This design was run with modified .lib files in place of the original ASAP7 PDK's. Gate delays, capacitances and power were changed (see the excerpt below), so these are not the results of the original ASAP7. The PDK's .lef, .gds and wire RC files are unchanged.

$ cat config.mk
export PLATFORM = asap7
export DESIGN_NAME = platform_field
export DESIGN_NICKNAME = d
export VERILOG_FILES = /design/src/rtl/platform_field.sv
export SDC_FILE = /design/constraint.sdc
export NUM_CORES = 2
export LEC_CHECK = 0
export ABC_AREA = 0
export BC_NLDM_LIB_FILES = /design/modified/asap7sc7p5t_AO_RVT_FF_nldm_211120.lib /design/modified/asap7sc7p5t_INVBUF_RVT_FF_nldm_220122.lib /design/modified/asap7sc7p5t_OA_RVT_FF_nldm_211120.lib /design/modified/asap7sc7p5t_SIMPLE_RVT_FF_nldm_211120.lib /design/modified/asap7sc7p5t_SEQ_RVT_FF_nldm_220123.lib
export BUFFER_PORTS_ARGS = -buffer_cell BUFx4_ASAP7_75t_R
export CORE_MARGIN = 3
export CORE_UTILIZATION = 55
export CORNER = BC
export CTS_CLUSTER_SIZE = 28
export DETAILED_ROUTE_END_ITERATION = 12
export PLACE_DENSITY = 0.77
export RECOVER_POWER = 100
export SYNTH_ARGS = -nofsm -noshare
export SYNTH_HDL_FRONTEND = slang
export SYNTH_SLANG_ARGS = --single-unit
$ cat constraint.sdc
# times in ps, capacitances in fF
create_clock -name Clk -period 1403 [get_ports Clk]
set_input_delay 140.3 -clock Clk [delete_from_list [all_inputs] [get_ports Clk]]
set_output_delay 140.3 -clock Clk [all_outputs]
set_load 1 [all_outputs]
$ cat src/rtl/platform_field.sv
// platform_field: bookkeeping for NUM_PLATS platforms. On each frame_clk rise the
// platforms scroll down by a clamped amount, one platform per Clk cycle. A platform
// that falls off the bottom is recycled to the top at an LFSR-random X. Also
// provides a registered landing query for the doodle.
//
// Ports:
//   Clk, Reset       system clock, asynchronous active-high reset
//   frame_clk        vsync, asynchronous to Clk (synchronised here)
//   scroll_dy        downward scroll for the next frame (clamped to SPACING)
//   doodle_x/w/bottom, falling   doodle geometry for landing detection
//   plat_x_flat, plat_y_flat     platform i at [i*COORD_W +: COORD_W]
//   busy, frame_done             walk in progress / one-cycle walk-complete pulse
//   land_hit, land_idx, land_y   landing result, 1-cycle latency, lowest index wins
//   recycle_count                saturating count of recycled platforms
//   overrun                      sticky: a frame tick arrived while busy
module platform_field #(
  parameter int          NUM_PLATS = 15,
  parameter int          COORD_W   = 10,
  parameter int          SCREEN_W  = 640,
  parameter int          SCREEN_H  = 480,
  parameter int          PLAT_W    = 40,
  parameter int          PLAT_H    = 8,
  parameter int          SPACING   = 32,
  parameter logic [15:0] LFSR_SEED = 16'hACE1
) (
  input  logic                           Clk,
  input  logic                           Reset,
  input  logic                           frame_clk,
  input  logic [COORD_W-1:0]             scroll_dy,
  input  logic [COORD_W-1:0]             doodle_x,
  input  logic [COORD_W-1:0]             doodle_w,
  input  logic [COORD_W-1:0]             doodle_bottom,
  input  logic                           falling,
  output logic [NUM_PLATS*COORD_W-1:0]   plat_x_flat,
  output logic [NUM_PLATS*COORD_W-1:0]   plat_y_flat,
  output logic                           busy,
  output logic                           frame_done,
  output logic                           land_hit,
  output logic [4:0]                     land_idx,
  output logic [COORD_W-1:0]             land_y,
  output logic [15:0]                    recycle_count,
  output logic                           overrun
);

  localparam int IDX_W  = (NUM_PLATS > 1) ? $clog2(NUM_PLATS) : 1;
  localparam int X_SPAN = SCREEN_W - PLAT_W;

  localparam logic [1:0] ST_IDLE = 2'd0;
  localparam logic [1:0] ST_WALK = 2'd1;
  localparam logic [1:0] ST_DONE = 2'd2;

  logic [1:0]         state;
  logic [IDX_W-1:0]   walk_idx;
  logic [COORD_W-1:0] dy;
  logic [15:0]        lfsr;
  logic [2:0]         fsync;
  logic               tick;

  logic [COORD_W-1:0] plat_x [NUM_PLATS];
  logic [COORD_W-1:0] plat_y [NUM_PLATS];

  // One Fibonacci step of x^16+x^14+x^13+x^11+1 (right-shifting form).
  function automatic logic [15:0] lfsr_next(input logic [15:0] l);
    lfsr_next = {l[0] ^ l[2] ^ l[3] ^ l[5], l[15:1]};
  endfunction

  // Fold an LFSR sample into [0, X_SPAN); one subtraction suffices because
  // 2^COORD_W <= 2*X_SPAN.
  function automatic logic [COORD_W-1:0] wrap_x(input logic [COORD_W-1:0] r);
    wrap_x = (r >= COORD_W'(X_SPAN)) ? r - COORD_W'(X_SPAN) : r;
  endfunction

  // Two synchroniser flops (fsync[0], fsync[1]) plus a history flop for edge detect.
  assign tick = fsync[1] & ~fsync[2];

  logic [COORD_W:0] ny;
  logic             wrap;
  assign ny   = {1'b0, plat_y[walk_idx]} + {1'b0, dy};
  assign wrap = ny >= (COORD_W+1)'(SCREEN_H);

  assign busy       = (state != ST_IDLE);
  assign frame_done = (state == ST_DONE);

  always_ff @(posedge Clk or posedge Reset) begin
    if (Reset) begin
      state         <= ST_IDLE;
      walk_idx      <= '0;
      dy            <= '0;
      lfsr          <= LFSR_SEED;
      fsync         <= '0;
      recycle_count <= '0;
      overrun       <= 1'b0;
      for (int i = 0; i < NUM_PLATS; i++) begin
        plat_y[i] <= COORD_W'(i * SPACING);
        plat_x[i] <= COORD_W'((i * 73) % X_SPAN);
      end
    end else begin
      fsync <= {fsync[1:0], frame_clk};
      if (tick && state != ST_IDLE) overrun <= 1'b1;
      case (state)
        ST_IDLE: begin
          if (tick) begin
            dy       <= (scroll_dy > COORD_W'(SPACING)) ? COORD_W'(SPACING) : scroll_dy;
            walk_idx <= '0;
            state    <= ST_WALK;
          end
        end
        ST_WALK: begin
          if (wrap) begin
            plat_y[walk_idx] <= COORD_W'(ny - (COORD_W+1)'(SCREEN_H));
            plat_x[walk_idx] <= wrap_x(lfsr[COORD_W-1:0]);
            lfsr             <= lfsr_next(lfsr);
            if (recycle_count != 16'hFFFF) recycle_count <= recycle_count + 16'd1;
          end else begin
            plat_y[walk_idx] <= ny[COORD_W-1:0];
          end
          if (walk_idx == IDX_W'(NUM_PLATS - 1)) state <= ST_DONE;
          else walk_idx <= walk_idx + 1'b1;
        end
        default: state <= ST_IDLE;
      endcase
    end
  end

  // Landing search: scan high-to-low so the lowest matching index is left in hit_sel.
  logic             hit_any;
  logic [IDX_W-1:0] hit_sel;
  logic [COORD_W:0] feet_right;
  assign feet_right = {1'b0, doodle_x} + {1'b0, doodle_w};

  always_comb begin
    hit_any = 1'b0;
    hit_sel = '0;
    for (int i = NUM_PLATS - 1; i >= 0; i--) begin
      if (falling &&
          (doodle_bottom >= plat_y[i]) &&
          ({1'b0, doodle_bottom} < {1'b0, plat_y[i]} + (COORD_W+1)'(PLAT_H)) &&
          (feet_right > {1'b0, plat_x[i]}) &&
          ({1'b0, doodle_x} < {1'b0, plat_x[i]} + (COORD_W+1)'(PLAT_W))) begin
        hit_any = 1'b1;
        hit_sel = IDX_W'(i);
      end
    end
  end

  // Landing register: a tick in IDLE starts a walk next cycle, so it suppresses
  // the result too; land_hit is therefore never high while busy.
  always_ff @(posedge Clk or posedge Reset) begin
    if (Reset) begin
      land_hit <= 1'b0;
      land_idx <= '0;
      land_y   <= '0;
    end else if (state == ST_IDLE && !tick && hit_any) begin
      land_hit <= 1'b1;
      land_idx <= 5'(hit_sel);
      land_y   <= plat_y[hit_sel];
    end else begin
      land_hit <= 1'b0;
    end
  end

  for (genvar g = 0; g < NUM_PLATS; g++) begin : g_flat
    assign plat_x_flat[g*COORD_W +: COORD_W] = plat_x[g];
    assign plat_y_flat[g*COORD_W +: COORD_W] = plat_y[g];
  end

endmodule

$ cat asap7_excerpts/config.mk
# From asap7/config.mk (excerpt)
# The design's config.mk overrides what is set with ?=.
export DONT_USE_CELLS          = *x1p*_ASAP7* *xp*_ASAP7*
export DONT_USE_CELLS          += SDF* ICG*
export IO_PLACER_H             ?= M4
export IO_PLACER_V             ?= M5
export PLACE_DENSITY ?= 0.60
export MIN_ROUTING_LAYER       ?= M2
export MIN_CLK_ROUTING_LAYER   ?= M4
export MAX_ROUTING_LAYER       ?= M7
$ cat asap7_excerpts/tech.lef
# From asap7/lef/asap7_tech_1x_201209.lef (excerpt)
LAYER M1
  TYPE ROUTING ;
  DIRECTION VERTICAL ;
  PITCH 0.036 ;
  WIDTH 0.018 ;
END M1
LAYER M2
  TYPE ROUTING ;
  DIRECTION HORIZONTAL ;
  WIDTH 0.018 ;
  PITCH 0.045 0.036 ;
END M2
LAYER M3
  TYPE ROUTING ;
  DIRECTION VERTICAL ;
  PITCH 0.036 ;
  WIDTH 0.018 ;
END M3
LAYER M4
  TYPE ROUTING ;
  DIRECTION HORIZONTAL ;
  PITCH 0.048 ;
  WIDTH 0.024 ;
END M4
LAYER M5
  TYPE ROUTING ;
  DIRECTION VERTICAL ;
  PITCH 0.048 ;
  WIDTH 0.024 ;
END M5
LAYER M6
  TYPE ROUTING ;
  DIRECTION HORIZONTAL ;
  PITCH 0.064 ;
  WIDTH 0.032 ;
END M6
LAYER M7
  TYPE ROUTING ;
  DIRECTION VERTICAL ;
  PITCH 0.064 ;
  WIDTH 0.032 ;
  TYPE ROUTING ;
  DIRECTION VERTICAL ;
END M7
# From asap7/lef/asap7sc7p5t_28_R_1x_220121a.lef (excerpt)
SITE asap7sc7p5t
  CLASS CORE ;
  SIZE 0.054 BY 0.270 ;
END asap7sc7p5t
$ cat asap7_excerpts/setRC.tcl
# From asap7/setRC.tcl (excerpt)
# kohm/um and fF/um, for estimates until the routed wires are extracted.
set_layer_rc -layer M2 -resistance 4.62311E-02 -capacitance 1.84542E-01
set_layer_rc -layer M3 -resistance 3.63251E-02 -capacitance 1.53955E-01
set_layer_rc -layer M4 -resistance 2.03083E-02 -capacitance 1.89434E-01
set_layer_rc -layer M5 -resistance 1.93005E-02 -capacitance 1.71593E-01
set_layer_rc -layer M6 -resistance 1.18619E-02 -capacitance 1.76146E-01
set_layer_rc -layer M7 -resistance 1.25311E-02 -capacitance 1.47030E-01
set_wire_rc -signal -resistance 3.23151E-02 -capacitance 1.73323E-01
set_wire_rc -clock -resistance 5.13971E-02 -capacitance 1.44549E-01
$ cat asap7_excerpts/modified/cells.lib
/* modified .lib: these are not the original PDK's values */
/* An excerpt, not the whole library; the values are the modified ones that the flow read. Cells:
   for some kinds of gate, the type with the most total area after synthesis. Some cells of the
   worst setup path after synthesis are included. Delay tables are given for some arcs of that path,
   cut to the rows and columns near its slews and loads. Where several tables fit an arc's edges,
   the slowest sets its delay; tables that set no delay on this path are left out. The other tables
   are samples, cut to their first index points. All files have the units and conditions of the
   first. Other cells, attributes and tables are omitted. */
/* /design/modified/asap7sc7p5t_AO_RVT_FF_nldm_211120.lib (modified) */
library (asap7sc7p5t_AO_RVT_FF_nldm_211120) {
  delay_model : table_lookup;
  capacitive_load_unit (1,ff);
  leakage_power_unit : "1pW";
  time_unit : "1ps";
  voltage_unit : "1V";
  nom_voltage : 0.77;
  lu_table_template (delay_template_7x7_x1) {
    variable_1 : input_net_transition;
    variable_2 : total_output_net_capacitance;
  }
  power_lut_template (power_template_7x7_x1) {
    variable_1 : input_transition_time;
    variable_2 : total_output_net_capacitance;
  }
  cell (AO21x1_ASAP7_75t_R) {
    area : 0.08748;
    leakage_power () {
      value : 151.728;
    }
    pin (Y) {
      direction : output;
      function : "(A1 * A2) + (B)";
      internal_power () {
        related_pin : "B";
        when : "(!A1 * !A2)";
        rise_power (power_template_7x7_x1) {
          index_1 ("5, 10, 20");
          index_2 ("0.72, 1.44, 2.88");
          values ( \
            "0.103387, 0.108251, 0.112469", \
            "0.0984231, 0.102425, 0.106791", \
            "0.0955164, 0.0991443, 0.103755" \
          );
        }
      }
    }
    pin (A1) {
      direction : input;
      capacitance : 0.465006;
      rise_capacitance : 0.465006;
      fall_capacitance : 0.458698;
    }
    pin (A2) {
      direction : input;
      capacitance : 0.47563;
      rise_capacitance : 0.47563;
      fall_capacitance : 0.475501;
    }
    pin (B) {
      direction : input;
      capacitance : 0.475847;
      rise_capacitance : 0.470113;
      fall_capacitance : 0.475847;
    }
  }
  cell (AO221x1_ASAP7_75t_R) {
    area : 0.1458;
    pin (Y) {
      direction : output;
      function : "(A1 * A2) + (B1 * B2) + (C)";
      timing () {
        related_pin : "B1";
        timing_sense : positive_unate;
        timing_type : combinational;
        when : "(A1 * !A2 * B2 * !C)";
        cell_rise (delay_template_7x7_x1) {
          index_1 ("10, 20");
          index_2 ("0.72, 1.44");
          values ( \
            "18.84, 21.5148", \
            "21.7312, 24.3981" \
          );
        }
      }
    }
    pin (A1) {
      direction : input;
      capacitance : 0.393298;
      rise_capacitance : 0.38766;
      fall_capacitance : 0.393298;
    }
    pin (A2) {
      direction : input;
      capacitance : 0.367659;
      rise_capacitance : 0.365526;
      fall_capacitance : 0.367659;
    }
    pin (B1) {
      direction : input;
      capacitance : 0.427826;
      rise_capacitance : 0.427816;
      fall_capacitance : 0.427826;
    }
    pin (B2) {
      direction : input;
      capacitance : 0.403189;
      rise_capacitance : 0.403189;
      fall_capacitance : 0.399383;
    }
    pin (C) {
      direction : input;
      capacitance : 0.400809;
      rise_capacitance : 0.395016;
      fall_capacitance : 0.400809;
    }
  }
}
/* /design/modified/asap7sc7p5t_INVBUF_RVT_FF_nldm_220122.lib (modified) */
library (asap7sc7p5t_INVBUF_RVT_FF_nldm_211120) {
  lu_table_template (delay_template_7x7_x1) {
    variable_1 : input_net_transition;
    variable_2 : total_output_net_capacitance;
  }
  cell (BUFx2_ASAP7_75t_R) {
    area : 0.0729;
    leakage_power () {
      value : 120.03;
    }
    pin (Y) {
      direction : output;
      function : "A";
      timing () {
        related_pin : "A";
        timing_sense : positive_unate;
        timing_type : combinational;
        cell_fall (delay_template_7x7_x1) {
          index_1 ("5, 10, 20, 40, 80");
          index_2 ("1.44, 2.88, 5.76, 11.52");
          values ( \
            "21.7001, 25.2809, 31.462, 42.7081", \
            "24.3535, 27.9371, 34.0707, 45.3133", \
            "29.4169, 33.0146, 39.1526, 50.3269", \
            "37.1192, 40.9265, 47.2739, 58.5949", \
            "47.8452, 51.95, 58.4721, 70.1066" \
          );
        }
      }
    }
    pin (A) {
      direction : input;
      capacitance : 0.392389;
      rise_capacitance : 0.392389;
      fall_capacitance : 0.39216;
    }
  }
  cell (INVx1_ASAP7_75t_R) {
    area : 0.04374;
    leakage_power () {
      value : 48.272;
    }
    pin (Y) {
      direction : output;
      function : "!A";
      timing () {
        related_pin : "A";
        timing_sense : negative_unate;
        timing_type : combinational;
        cell_rise (delay_template_7x7_x1) {
          index_1 ("5, 10");
          index_2 ("0.72, 1.44, 2.88");
          values ( \
            "6.28063, 8.66876, 13.3451", \
            "8.06795, 10.7023, 15.3576" \
          );
        }
      }
    }
    pin (A) {
      direction : input;
      capacitance : 0.587996;
      rise_capacitance : 0.587963;
      fall_capacitance : 0.587996;
    }
  }
}
/* /design/modified/asap7sc7p5t_OA_RVT_FF_nldm_211120.lib (modified) */
library (asap7sc7p5t_OA_RVT_FF_nldm_211120) {
  lu_table_template (delay_template_7x7_x1) {
    variable_1 : input_net_transition;
    variable_2 : total_output_net_capacitance;
  }
  power_lut_template (power_template_7x7_x1) {
    variable_1 : input_transition_time;
    variable_2 : total_output_net_capacitance;
  }
  cell (OA21x2_ASAP7_75t_R) {
    area : 0.10206;
    leakage_power () {
      value : 152.727;
    }
    pin (Y) {
      direction : output;
      function : "(A1 * B) + (A2 * B)";
      timing () {
        related_pin : "B";
        timing_sense : positive_unate;
        timing_type : combinational;
        when : "(A1 * !A2)";
        cell_rise (delay_template_7x7_x1) {
          index_1 ("10, 20, 40");
          index_2 ("1.44, 2.88");
          values ( \
            "29.3072, 33.6665", \
            "32.373, 36.7262", \
            "37.1292, 41.5959" \
          );
        }
      }
      internal_power () {
        related_pin : "B";
        when : "(!A1 * A2)";
        rise_power (power_template_7x7_x1) {
          index_1 ("5, 10, 20");
          index_2 ("1.44, 2.88, 5.76");
          values ( \
            "0.212256, 0.222079, 0.233025", \
            "0.206488, 0.215659, 0.227187", \
            "0.201839, 0.208402, 0.212444" \
          );
        }
      }
    }
    pin (A1) {
      direction : input;
      capacitance : 0.556521;
      rise_capacitance : 0.549108;
      fall_capacitance : 0.556521;
    }
    pin (A2) {
      direction : input;
      capacitance : 0.583641;
      rise_capacitance : 0.583641;
      fall_capacitance : 0.583579;
    }
    pin (B) {
      direction : input;
      capacitance : 0.572689;
      rise_capacitance : 0.572689;
      fall_capacitance : 0.566327;
    }
  }
}
/* /design/modified/asap7sc7p5t_SIMPLE_RVT_FF_nldm_211120.lib (modified) */
library (asap7sc7p5t_SIMPLE_RVT_FF_nldm_250407) {
  lu_table_template (delay_template_7x7) {
    variable_1 : input_net_transition;
    variable_2 : total_output_net_capacitance;
  }
  cell (AND2x2_ASAP7_75t_R) {
    area : 0.08748;
    cell_leakage_power : 183.693;
    leakage_power () {
      value : 183.693;
    }
    pin (Y) {
      direction : output;
      function : "(A * B)";
      timing () {
        related_pin : "A";
        timing_sense : positive_unate;
        timing_type : combinational;
        cell_rise (delay_template_7x7) {
          index_1 ("5, 10");
          index_2 ("1.44, 2.88");
          values ( \
            "20.9635, 24.5531", \
            "22.3628, 25.9489" \
          );
        }
      }
    }
    pin (A) {
      direction : input;
      capacitance : 0.458077;
      rise_capacitance : 0.458077;
      fall_capacitance : 0.448931;
    }
    pin (B) {
      direction : input;
      capacitance : 0.467379;
      rise_capacitance : 0.466673;
      fall_capacitance : 0.467379;
    }
  }
  cell (MAJx2_ASAP7_75t_R) {
    area : 0.13122;
    cell_leakage_power : 227.699;
    leakage_power () {
      value : 227.699;
    }
    pin (Y) {
      direction : output;
      function : "(A * B) + (A * C) + (B * C)";
      timing () {
        related_pin : "A";
        timing_sense : positive_unate;
        timing_type : combinational;
        cell_rise (delay_template_7x7) {
          index_1 ("5, 10");
          index_2 ("1.44, 2.88, 5.76");
          values ( \
            "23.2767, 26.8779, 33.0385", \
            "25.2997, 28.8953, 35.0409" \
          );
        }
      }
    }
    pin (A) {
      direction : input;
      capacitance : 0.455461;
      rise_capacitance : 0.455461;
      fall_capacitance : 0.45525;
    }
    pin (B) {
      direction : input;
      capacitance : 0.862983;
      rise_capacitance : 0.855358;
      fall_capacitance : 0.862983;
    }
    pin (C) {
      direction : input;
      capacitance : 0.743171;
      rise_capacitance : 0.741412;
      fall_capacitance : 0.743171;
    }
  }
  cell (NAND2x1_ASAP7_75t_R) {
    area : 0.08748;
    cell_leakage_power : 109.534;
    leakage_power () {
      value : 109.534;
    }
    pin (Y) {
      direction : output;
      function : "(!A) + (!B)";
      timing () {
        related_pin : "B";
        timing_sense : negative_unate;
        timing_type : combinational;
        cell_rise (delay_template_7x7) {
          index_1 ("20, 40");
          index_2 ("0.72, 1.44");
          values ( \
            "8.94112, 11.4276", \
            "11.8634, 15.1211" \
          );
        }
      }
    }
    pin (A) {
      direction : input;
      capacitance : 1.02503;
      rise_capacitance : 1.02503;
      fall_capacitance : 0.993044;
    }
    pin (B) {
      direction : input;
      capacitance : 1.02652;
      rise_capacitance : 1.02499;
      fall_capacitance : 1.02652;
    }
  }
  cell (NOR2x1_ASAP7_75t_R) {
    area : 0.08748;
    cell_leakage_power : 43.5793;
    leakage_power () {
      value : 43.5793;
    }
    pin (Y) {
      direction : output;
      function : "(!A * !B)";
      timing () {
        related_pin : "A";
        timing_sense : negative_unate;
        timing_type : combinational;
        cell_rise (delay_template_7x7) {
          index_1 ("10, 20");
          index_2 ("0.72, 1.44");
          values ( \
            "13.1178, 16.3128", \
            "15.6912, 19.5004" \
          );
        }
      }
    }
    pin (A) {
      direction : input;
      capacitance : 0.740819;
      rise_capacitance : 0.71587;
      fall_capacitance : 0.740819;
    }
    pin (B) {
      direction : input;
      capacitance : 0.750849;
      rise_capacitance : 0.750849;
      fall_capacitance : 0.749516;
    }
  }
  cell (OR2x2_ASAP7_75t_R) {
    area : 0.08748;
    pin (Y) {
      direction : output;
      function : "(A) + (B)";
      timing () {
        related_pin : "B";
        timing_sense : positive_unate;
        timing_type : combinational;
        cell_fall (delay_template_7x7) {
          index_1 ("10, 20");
          index_2 ("1.44, 2.88");
          values ( \
            "19.3101, 21.9824", \
            "22.6119, 25.2693" \
          );
        }
      }
    }
    pin (A) {
      direction : input;
      capacitance : 0.413366;
      rise_capacitance : 0.404288;
      fall_capacitance : 0.413366;
    }
    pin (B) {
      direction : input;
      capacitance : 0.41187;
      rise_capacitance : 0.41187;
      fall_capacitance : 0.411459;
    }
  }
  cell (OR3x1_ASAP7_75t_R) {
    area : 0.08748;
    cell_leakage_power : 78.6312;
    leakage_power () {
      value : 78.6312;
    }
    pin (Y) {
      direction : output;
      function : "(A) + (B) + (C)";
    }
    pin (A) {
      direction : input;
      capacitance : 0.47066;
      rise_capacitance : 0.47066;
      fall_capacitance : 0.469776;
    }
    pin (B) {
      direction : input;
      capacitance : 0.441495;
      rise_capacitance : 0.433051;
      fall_capacitance : 0.441495;
    }
    pin (C) {
      direction : input;
      capacitance : 0.465313;
      rise_capacitance : 0.455877;
      fall_capacitance : 0.465313;
    }
  }
  cell (TIEHIx1_ASAP7_75t_R) {
    area : 0.04374;
    cell_leakage_power : 1.09835;
    leakage_power () {
      value : 1.09835;
    }
    pin (H) {
      direction : output;
      function : "1";
    }
  }
  cell (XNOR2x2_ASAP7_75t_R) {
    area : 0.16038;
    cell_leakage_power : 230.004;
    leakage_power () {
      value : 230.004;
    }
    pin (Y) {
      direction : output;
      function : "(A * B) + (!A * !B)";
      timing () {
        related_pin : "A";
        timing_sense : non_unate;
        timing_type : combinational;
        cell_rise (delay_template_7x7) {
          index_1 ("5, 10");
          index_2 ("1.44, 2.88, 5.76");
          values ( \
            "18.4544, 20.4724, 24.0954", \
            "19.4827, 21.5055, 25.1249" \
          );
        }
      }
    }
    pin (A) {
      direction : input;
      capacitance : 0.735923;
      rise_capacitance : 0.731564;
      fall_capacitance : 0.735923;
    }
    pin (B) {
      direction : input;
      capacitance : 0.689751;
      rise_capacitance : 0.689751;
      fall_capacitance : 0.624388;
    }
  }
}
/* /design/modified/asap7sc7p5t_SEQ_RVT_FF_nldm_220123.lib (modified) */
library (asap7sc7p5t_SEQ_RVT_FF_nldm_220123) {
  lu_table_template (delay_template_7x7) {
    variable_1 : input_net_transition;
    variable_2 : total_output_net_capacitance;
  }
  power_lut_template (passive_power_template_7x1) {
    variable_1 : input_transition_time;
  }
  cell (DFFASRHQNx1_ASAP7_75t_R) {
    area : 0.37908;
    leakage_power () {
      value : 356.555;
    }
    pin (QN) {
      direction : output;
      function : "IQN";
      timing () {
        related_pin : "CLK";
        timing_sense : non_unate;
        timing_type : rising_edge;
        cell_fall (delay_template_7x7) {
          index_1 ("5, 10, 20");
          index_2 ("0.72, 1.44");
          values ( \
            "56.6097, 62.6831", \
            "58.9846, 65.0657", \
            "63.328, 69.3995" \
          );
        }
      }
    }
    pin (CLK) {
      direction : input;
      capacitance : 0.432711;
      rise_capacitance : 0.432711;
      fall_capacitance : 0.432544;
      internal_power () {
        when : "(!D * !RESETN * !SETN * !QN)";
        rise_power (passive_power_template_7x1) {
          index_1 ("5, 10, 20");
          values ( \
            "0.391365, 0.385702, 0.380217" \
          );
        }
      }
    }
    pin (D) {
      direction : input;
      capacitance : 0.536149;
      rise_capacitance : 0.536149;
      fall_capacitance : 0.533639;
    }
    pin (RESETN) {
      direction : input;
      capacitance : 0.690502;
      rise_capacitance : 0.690502;
      fall_capacitance : 0.688261;
    }
    pin (SETN) {
      direction : input;
      capacitance : 1.00144;
      rise_capacitance : 0.999415;
      fall_capacitance : 1.00144;
    }
    ff (IQN,IQNN) {
      clear : "!SETN";
      clocked_on : "CLK";
      next_state : "!D";
      preset : "!RESETN";
    }
  }
}
Results with the modified .lib:
* The excerpt's cells in the synthesized netlist
** Instances and area
- DFFASRHQNx1 :: count 363, area of all instances 137.606 sq um
- OA21x2 :: count 419, area of all instances 42.763 sq um
- AO21x1 :: count 431, area of all instances 37.704 sq um
- BUFx2 :: count 417, area of all instances 30.399 sq um
- NAND2x1 :: count 330, area of all instances 28.868 sq um
- XNOR2x2 :: count 127, area of all instances 20.368 sq um
- INVx1 :: count 414, area of all instances 18.108 sq um
- AND2x2 :: count 194, area of all instances 16.971 sq um
- OR3x1 :: count 191, area of all instances 16.709 sq um
- MAJx2 :: count 110, area of all instances 14.434 sq um
- OR2x2 :: count 147, area of all instances 12.860 sq um
- AO221x1 :: count 76, area of all instances 11.081 sq um
- NOR2x1 :: count 97, area of all instances 8.486 sq um
- TIEHIx1 :: count 1, area of all instances 0.044 sq um
- other types (35) :: count 908, area of all instances 118.288 sq um
- all cells :: count 4225, area of all instances 514.689 sq um

* Slew, load and delay along the worst setup path after synthesis
OpenSTA, ideal clock, no wires.
** Launch
- Kind :: register to register
- Clock arrival at the launching flip-flop :: 0.0 ps
** Arc by arc
- DFFASRHQNx1 :: timing arc CLK -> QN, transitions rise -> fall, input transition 0.0 ps, fanout 1, output load 0.39 fF, cell delay 51.5 ps
- BUFx2 :: timing arc A -> Y, transitions fall -> fall, input transition 19.0 ps, fanout 4, output load 2.56 fF, cell delay 31.7 ps
- BUFx2 :: timing arc A -> Y, transitions fall -> fall, input transition 16.1 ps, fanout 10, output load 6.74 fF, cell delay 39.1 ps
- BUFx2 :: timing arc A -> Y, transitions fall -> fall, input transition 32.0 ps, fanout 10, output load 6.39 fF, cell delay 45.2 ps
- BUFx2 :: timing arc A -> Y, transitions fall -> fall, input transition 31.4 ps, fanout 10, output load 5.39 fF, cell delay 43.0 ps
- BUFx2 :: timing arc A -> Y, transitions fall -> fall, input transition 27.5 ps, fanout 10, output load 7.26 fF, cell delay 45.1 ps
- BUFx2 :: timing arc A -> Y, transitions fall -> fall, input transition 34.5 ps, fanout 10, output load 6.37 fF, cell delay 46.2 ps
- BUFx2 :: timing arc A -> Y, transitions fall -> fall, input transition 31.4 ps, fanout 10, output load 7.40 fF, cell delay 47.0 ps
- BUFx2 :: timing arc A -> Y, transitions fall -> fall, input transition 35.2 ps, fanout 10, output load 6.58 fF, cell delay 46.9 ps
- NAND2x1 :: timing arc B -> Y, transitions fall -> rise, input transition 32.3 ps, fanout 1, output load 0.57 fF, cell delay 10.1 ps
- OA21x2 :: timing arc B -> Y, transitions rise -> rise, input transition 14.8 ps, fanout 1, output load 0.43 fF, cell delay 27.7 ps
- AO221x1 :: timing arc B1 -> Y, transitions rise -> rise, input transition 11.2 ps, fanout 1, output load 0.50 fF, cell delay 18.4 ps
- [11 not listed]
- NOR2x1 :: timing arc A -> Y, transitions fall -> rise, input transition 11.7 ps, fanout 2, output load 0.99 fF, cell delay 14.8 ps
- OA211x2 :: timing arc A2 -> Y, transitions rise -> rise, input transition 24.6 ps, fanout 3, output load 1.37 fF, cell delay 40.7 ps
- OR2x2 :: timing arc B -> Y, transitions rise -> rise, input transition 17.3 ps, fanout 1, output load 0.39 fF, cell delay 16.7 ps
- BUFx2 :: timing arc A -> Y, transitions rise -> rise, input transition 5.9 ps, fanout 9, output load 4.42 fF, cell delay 28.5 ps
- NAND2x1 :: timing arc B -> Y, transitions rise -> fall, input transition 26.1 ps, fanout 9, output load 5.78 fF, cell delay 19.3 ps
- AO21x1 :: timing arc B -> Y, transitions fall -> fall, input transition 28.0 ps, fanout 5, output load 3.06 fF, cell delay 26.8 ps
- OR2x2 :: timing arc B -> Y, transitions fall -> fall, input transition 19.0 ps, fanout 3, output load 2.06 fF, cell delay 23.4 ps
- OR3x1 :: timing arc C -> Y, transitions fall -> fall, input transition 10.6 ps, fanout 3, output load 1.48 fF, cell delay 25.5 ps
- OR2x2 :: timing arc B -> Y, transitions fall -> fall, input transition 14.3 ps, fanout 1, output load 0.39 fF, cell delay 18.8 ps
- BUFx2 :: timing arc A -> Y, transitions fall -> fall, input transition 6.4 ps, fanout 7, output load 4.92 fF, cell delay 30.4 ps
- OAI21x1 :: timing arc A2 -> Y, transitions fall -> rise, input transition 24.8 ps, fanout 1, output load 0.57 fF, cell delay 18.4 ps
- OA21x2 :: timing arc B -> Y, transitions rise -> rise, input transition 21.3 ps, fanout 1, output load 0.54 fF, cell delay 29.9 ps
** At the end point
- Arrival :: 968.6 ps
- Required time :: 1379.7 ps
- Setup slack :: 411.1 ps

Results with the modified .lib:
==> results.py <==
metrics = {
    "placed_design": {
        "dp_hpwl_um": 13600,
        "io_buffers": 377,
        "place_ws_ps": 364,
        "place_inst": 4821,
        "gp_congestion": 0.680,
    },
    "setup_path": {
        "r2r-start": "walk_idx[1]",
        "worstReg2RegEnd": "plat_x_flat[117]",
        "crit_arrival_ps": 1263,
        "required_ps": 1496,
        "r2r_setup_slack_ps": 233,
        "cp-end-kind": "register",
        "critical_path_class": "reg2reg",
        "cp_max_fo": 75,
        "rr_worst_depth": 22,
        "cp-start-kind": "register",
    },
    "logic_synthesis": {
        "syn_area_per_cell_um2": 0.122,
        "syn-cell-area_um2": 515,
        "synth_cells": 4225,
        "yosysWarnings": 1,
        "async_flop_share": 1.00,
        "ys_ff_latch": 363,
        "synth_seq_area_share": 0.267,
        "ys.flop_type": "DFFASRHQNx1",
        "synth_cell_types": 49,
    },
    "hold_path": {
        "hold_path.class": "in2reg",
        "worstHoldStart": "frame_clk",
        "hold_depth": 1,
        "whs_endpoint": "fsync[0]",
    },
    "sta": {
        "rsz0062_at_grt": "false",
        "setup_viol": 0,
        "slew_viol_final": 202,
        "fmax_ghz": 0.855,
        "period_minus_slack_ps": 1170,
        "worstMarginPinSlew_ps": 558,
        "period_share": 0.834,
        "fin_skew_ps": 11.8,
        "max_slew_margin": -0.745,
        "whs_ps": 26.2,
        "layout_setup_ws_ps": 233,
        "finalHoldViolCount": 0,
        "setup_tns_ps": 0,
    },
    "finish": {
        "layout_common_cells": "431 x AO21x1, 419 x OA21x2, 414 x INVx1, 377 x BUFx4",
        "layout_commonest_cell": "AO21x1",
        "finalCoreUtilization": 0.603,
        "area_delta_synth_final_pct": 8.21,
        "nNetsFinal": 4624,
        "stdcell_count": 4871,
        "fillers": 5192,
        "antenna_cells": 0,
        "drive_gt1_frac": 0.382,
    },
    "cts": {
        "clock_path_buffers": 3,
        "path_clk_slew_ps": 19,
        "ctsHtreeMaxLevel": 1,
        "cts_hold_buf": 0,
        "numCtsBuffers": 27,
        "clock_latency_ps": 121,
        "tritoncts": "built",
        "root_buffer": "BUFx8",
        "clock_sinks": 363,
        "cts_setup_buffers": 0,
        "post_cts_resized": 0,
    },
    "routing": {
        "ant_nets": 0,
        "vias_per_cell": 9.33,
        "routed_wl_um": 17800,
        "wl_per_cell_um": 3.65,
        "vias": 45456,
        "firstDrtPassIters": 5,
        "drt-initial-drc-count": 1419,
        "drc": 0,
    },
    "die": {
        "die-width_um": 36.6,
        "core_um2": 924,
        "rows": 112,
        "die_area_um2": 1340,
        "ios": 379,
        "fp.dieH_um": 36.6,
        "start_util": 0.557,
    },
    "grt": {
        "grt.overflow.total": 0,
        "grt_max_degree": 85,
        "grt_pass1_vias": 36517,
        "grt_usage": 0.149,
        "grt_pass1_wl_um": 24700,
    },
    "job": {
        "cap_violations": 2,
    },
    "outcome": {
        "outcome": "finished, violations left",
        "violations": "capacitance limit, slew limit",
    },
    "power": {
        "p_leak_nw": 489,
        "peakVddDrop_v": 0.00381,
        "p_per_area_nw_per_um2": 7680,
    },
}
[how the worst max path moves through the flow]
stage	start	end	slack [ps]	cells past startpoint
5_1_grt	walk_idx[1]	plat_x_flat[127]	224	22
4_1_cts	walk_idx[0]	recycle_count[10]	410	25
2_1_floorplan	Reset	lfsr[0]	50	1
6_report	walk_idx[1]	plat_x_flat[117]	233	22
3_5_place_dp	doodle_x[0]	land_y[6]	364	20
3_3_place_gp	doodle_x[0]	land_y[6]	374	20
[layout make-up]
class                      count  area, µm²  share of cell area
timing repair buffer         402       40.5              0.0727
multi-input combinational   2996        325               0.584
tie                          364       15.9              0.0286
tap                          281       8.19              0.0147
inverter                     415       18.2              0.0326
clock buffer                  33       9.40              0.0169
clock inverter                17       2.03             0.00364
sequential                   363        138               0.247
[through the flow]
stage / cell area [µm²] / total power, mW
after CTS: 557 / 4.21
after global placement: 546 / 3.84
final: 557 / 4.28
after floorplan: 531 / 3.27
after detailed placement: 546 / 3.86
after global routing: 557 / 4.38
[synth_stat cells, types with 38 or more instances]
master	count	area, µm²
AO21x1	431	37.7
OA21x2	419	42.8
BUFx2	417	30.4
INVx1	414	18.1
DFFASRHQNx1	363	138
NAND2x1	330	28.9
AND2x2	194	17.0
OR3x1	191	16.7
OR2x2	147	12.9
OA211x2	140	16.3
XNOR2x2	127	20.4
MAJx2	110	14.4
AND3x1	105	9.19
NOR2x1	97	8.49
AO221x1	76	11.1
AO22x1	68	8.92
OA22x2	54	7.87
AO32x1	49	5.72
OR4x1	47	4.80
AOI21x1	46	5.37
OAI21x1	46	5.37
AND4x1	41	4.18
OAI22x1	38	5.54
[power by group]
part / switching (mW) / internal [mW] / leakage, nW
logic: 1.38 / 1.50 / 396
registers: 0.295 / 0.735 / 78.5
clock network: 0.147 / 0.218 / 14.5
[registers in the layout, indices dropped and copies added (netlist names), 4 cells and up]
signal	count
plat_x_flat	150
plat_y_flat	150
lfsr	16
recycle_count	16
land_y	10
dy	6
land_idx	4
walk_idx	4
[routing by layer]
metal,vias to the layer above,track usage,wire (µm)
M7,-,0.00156,22
M6,16,0.00234,40
M5,34,0.0416,859
M4,592,0.0699,3540
M3,5051,0.293,8240
M2,24628,0.322,5100
M1,15135,-,-
[kinds of logic after synthesis]
family          count (synthesis)  share of synthesized area
buf+inv                       864                      0.101
other cells                     2                   0.000170
fa+ha+maj                     121                     0.0324
simple gates                 1201                      0.211
xor+xnor                      153                     0.0477
flops                         363                      0.267
compound gates               1521                      0.341
[worst max-delay path, stage by stage, from the launching register on]
cell	delay, ps
DFFASRHQNx1	138
BUFx2	95
INVx1	51
NAND2x1	53
OAI22x1	37
OR3x1	26
AND4x1	35
INVx1	12
FAx1	24
INVx1	15
FAx1	29
FAx1	31
INVx1	23
FAx1	24
XNOR2x2	24
XNOR2x2	23
INVx1	11
NOR2x1	17
OA211x2	48
OR2x2	75
BUFx2	136
NAND2x1	80
OA21x2	52
(Power assumes the default switching activity.)
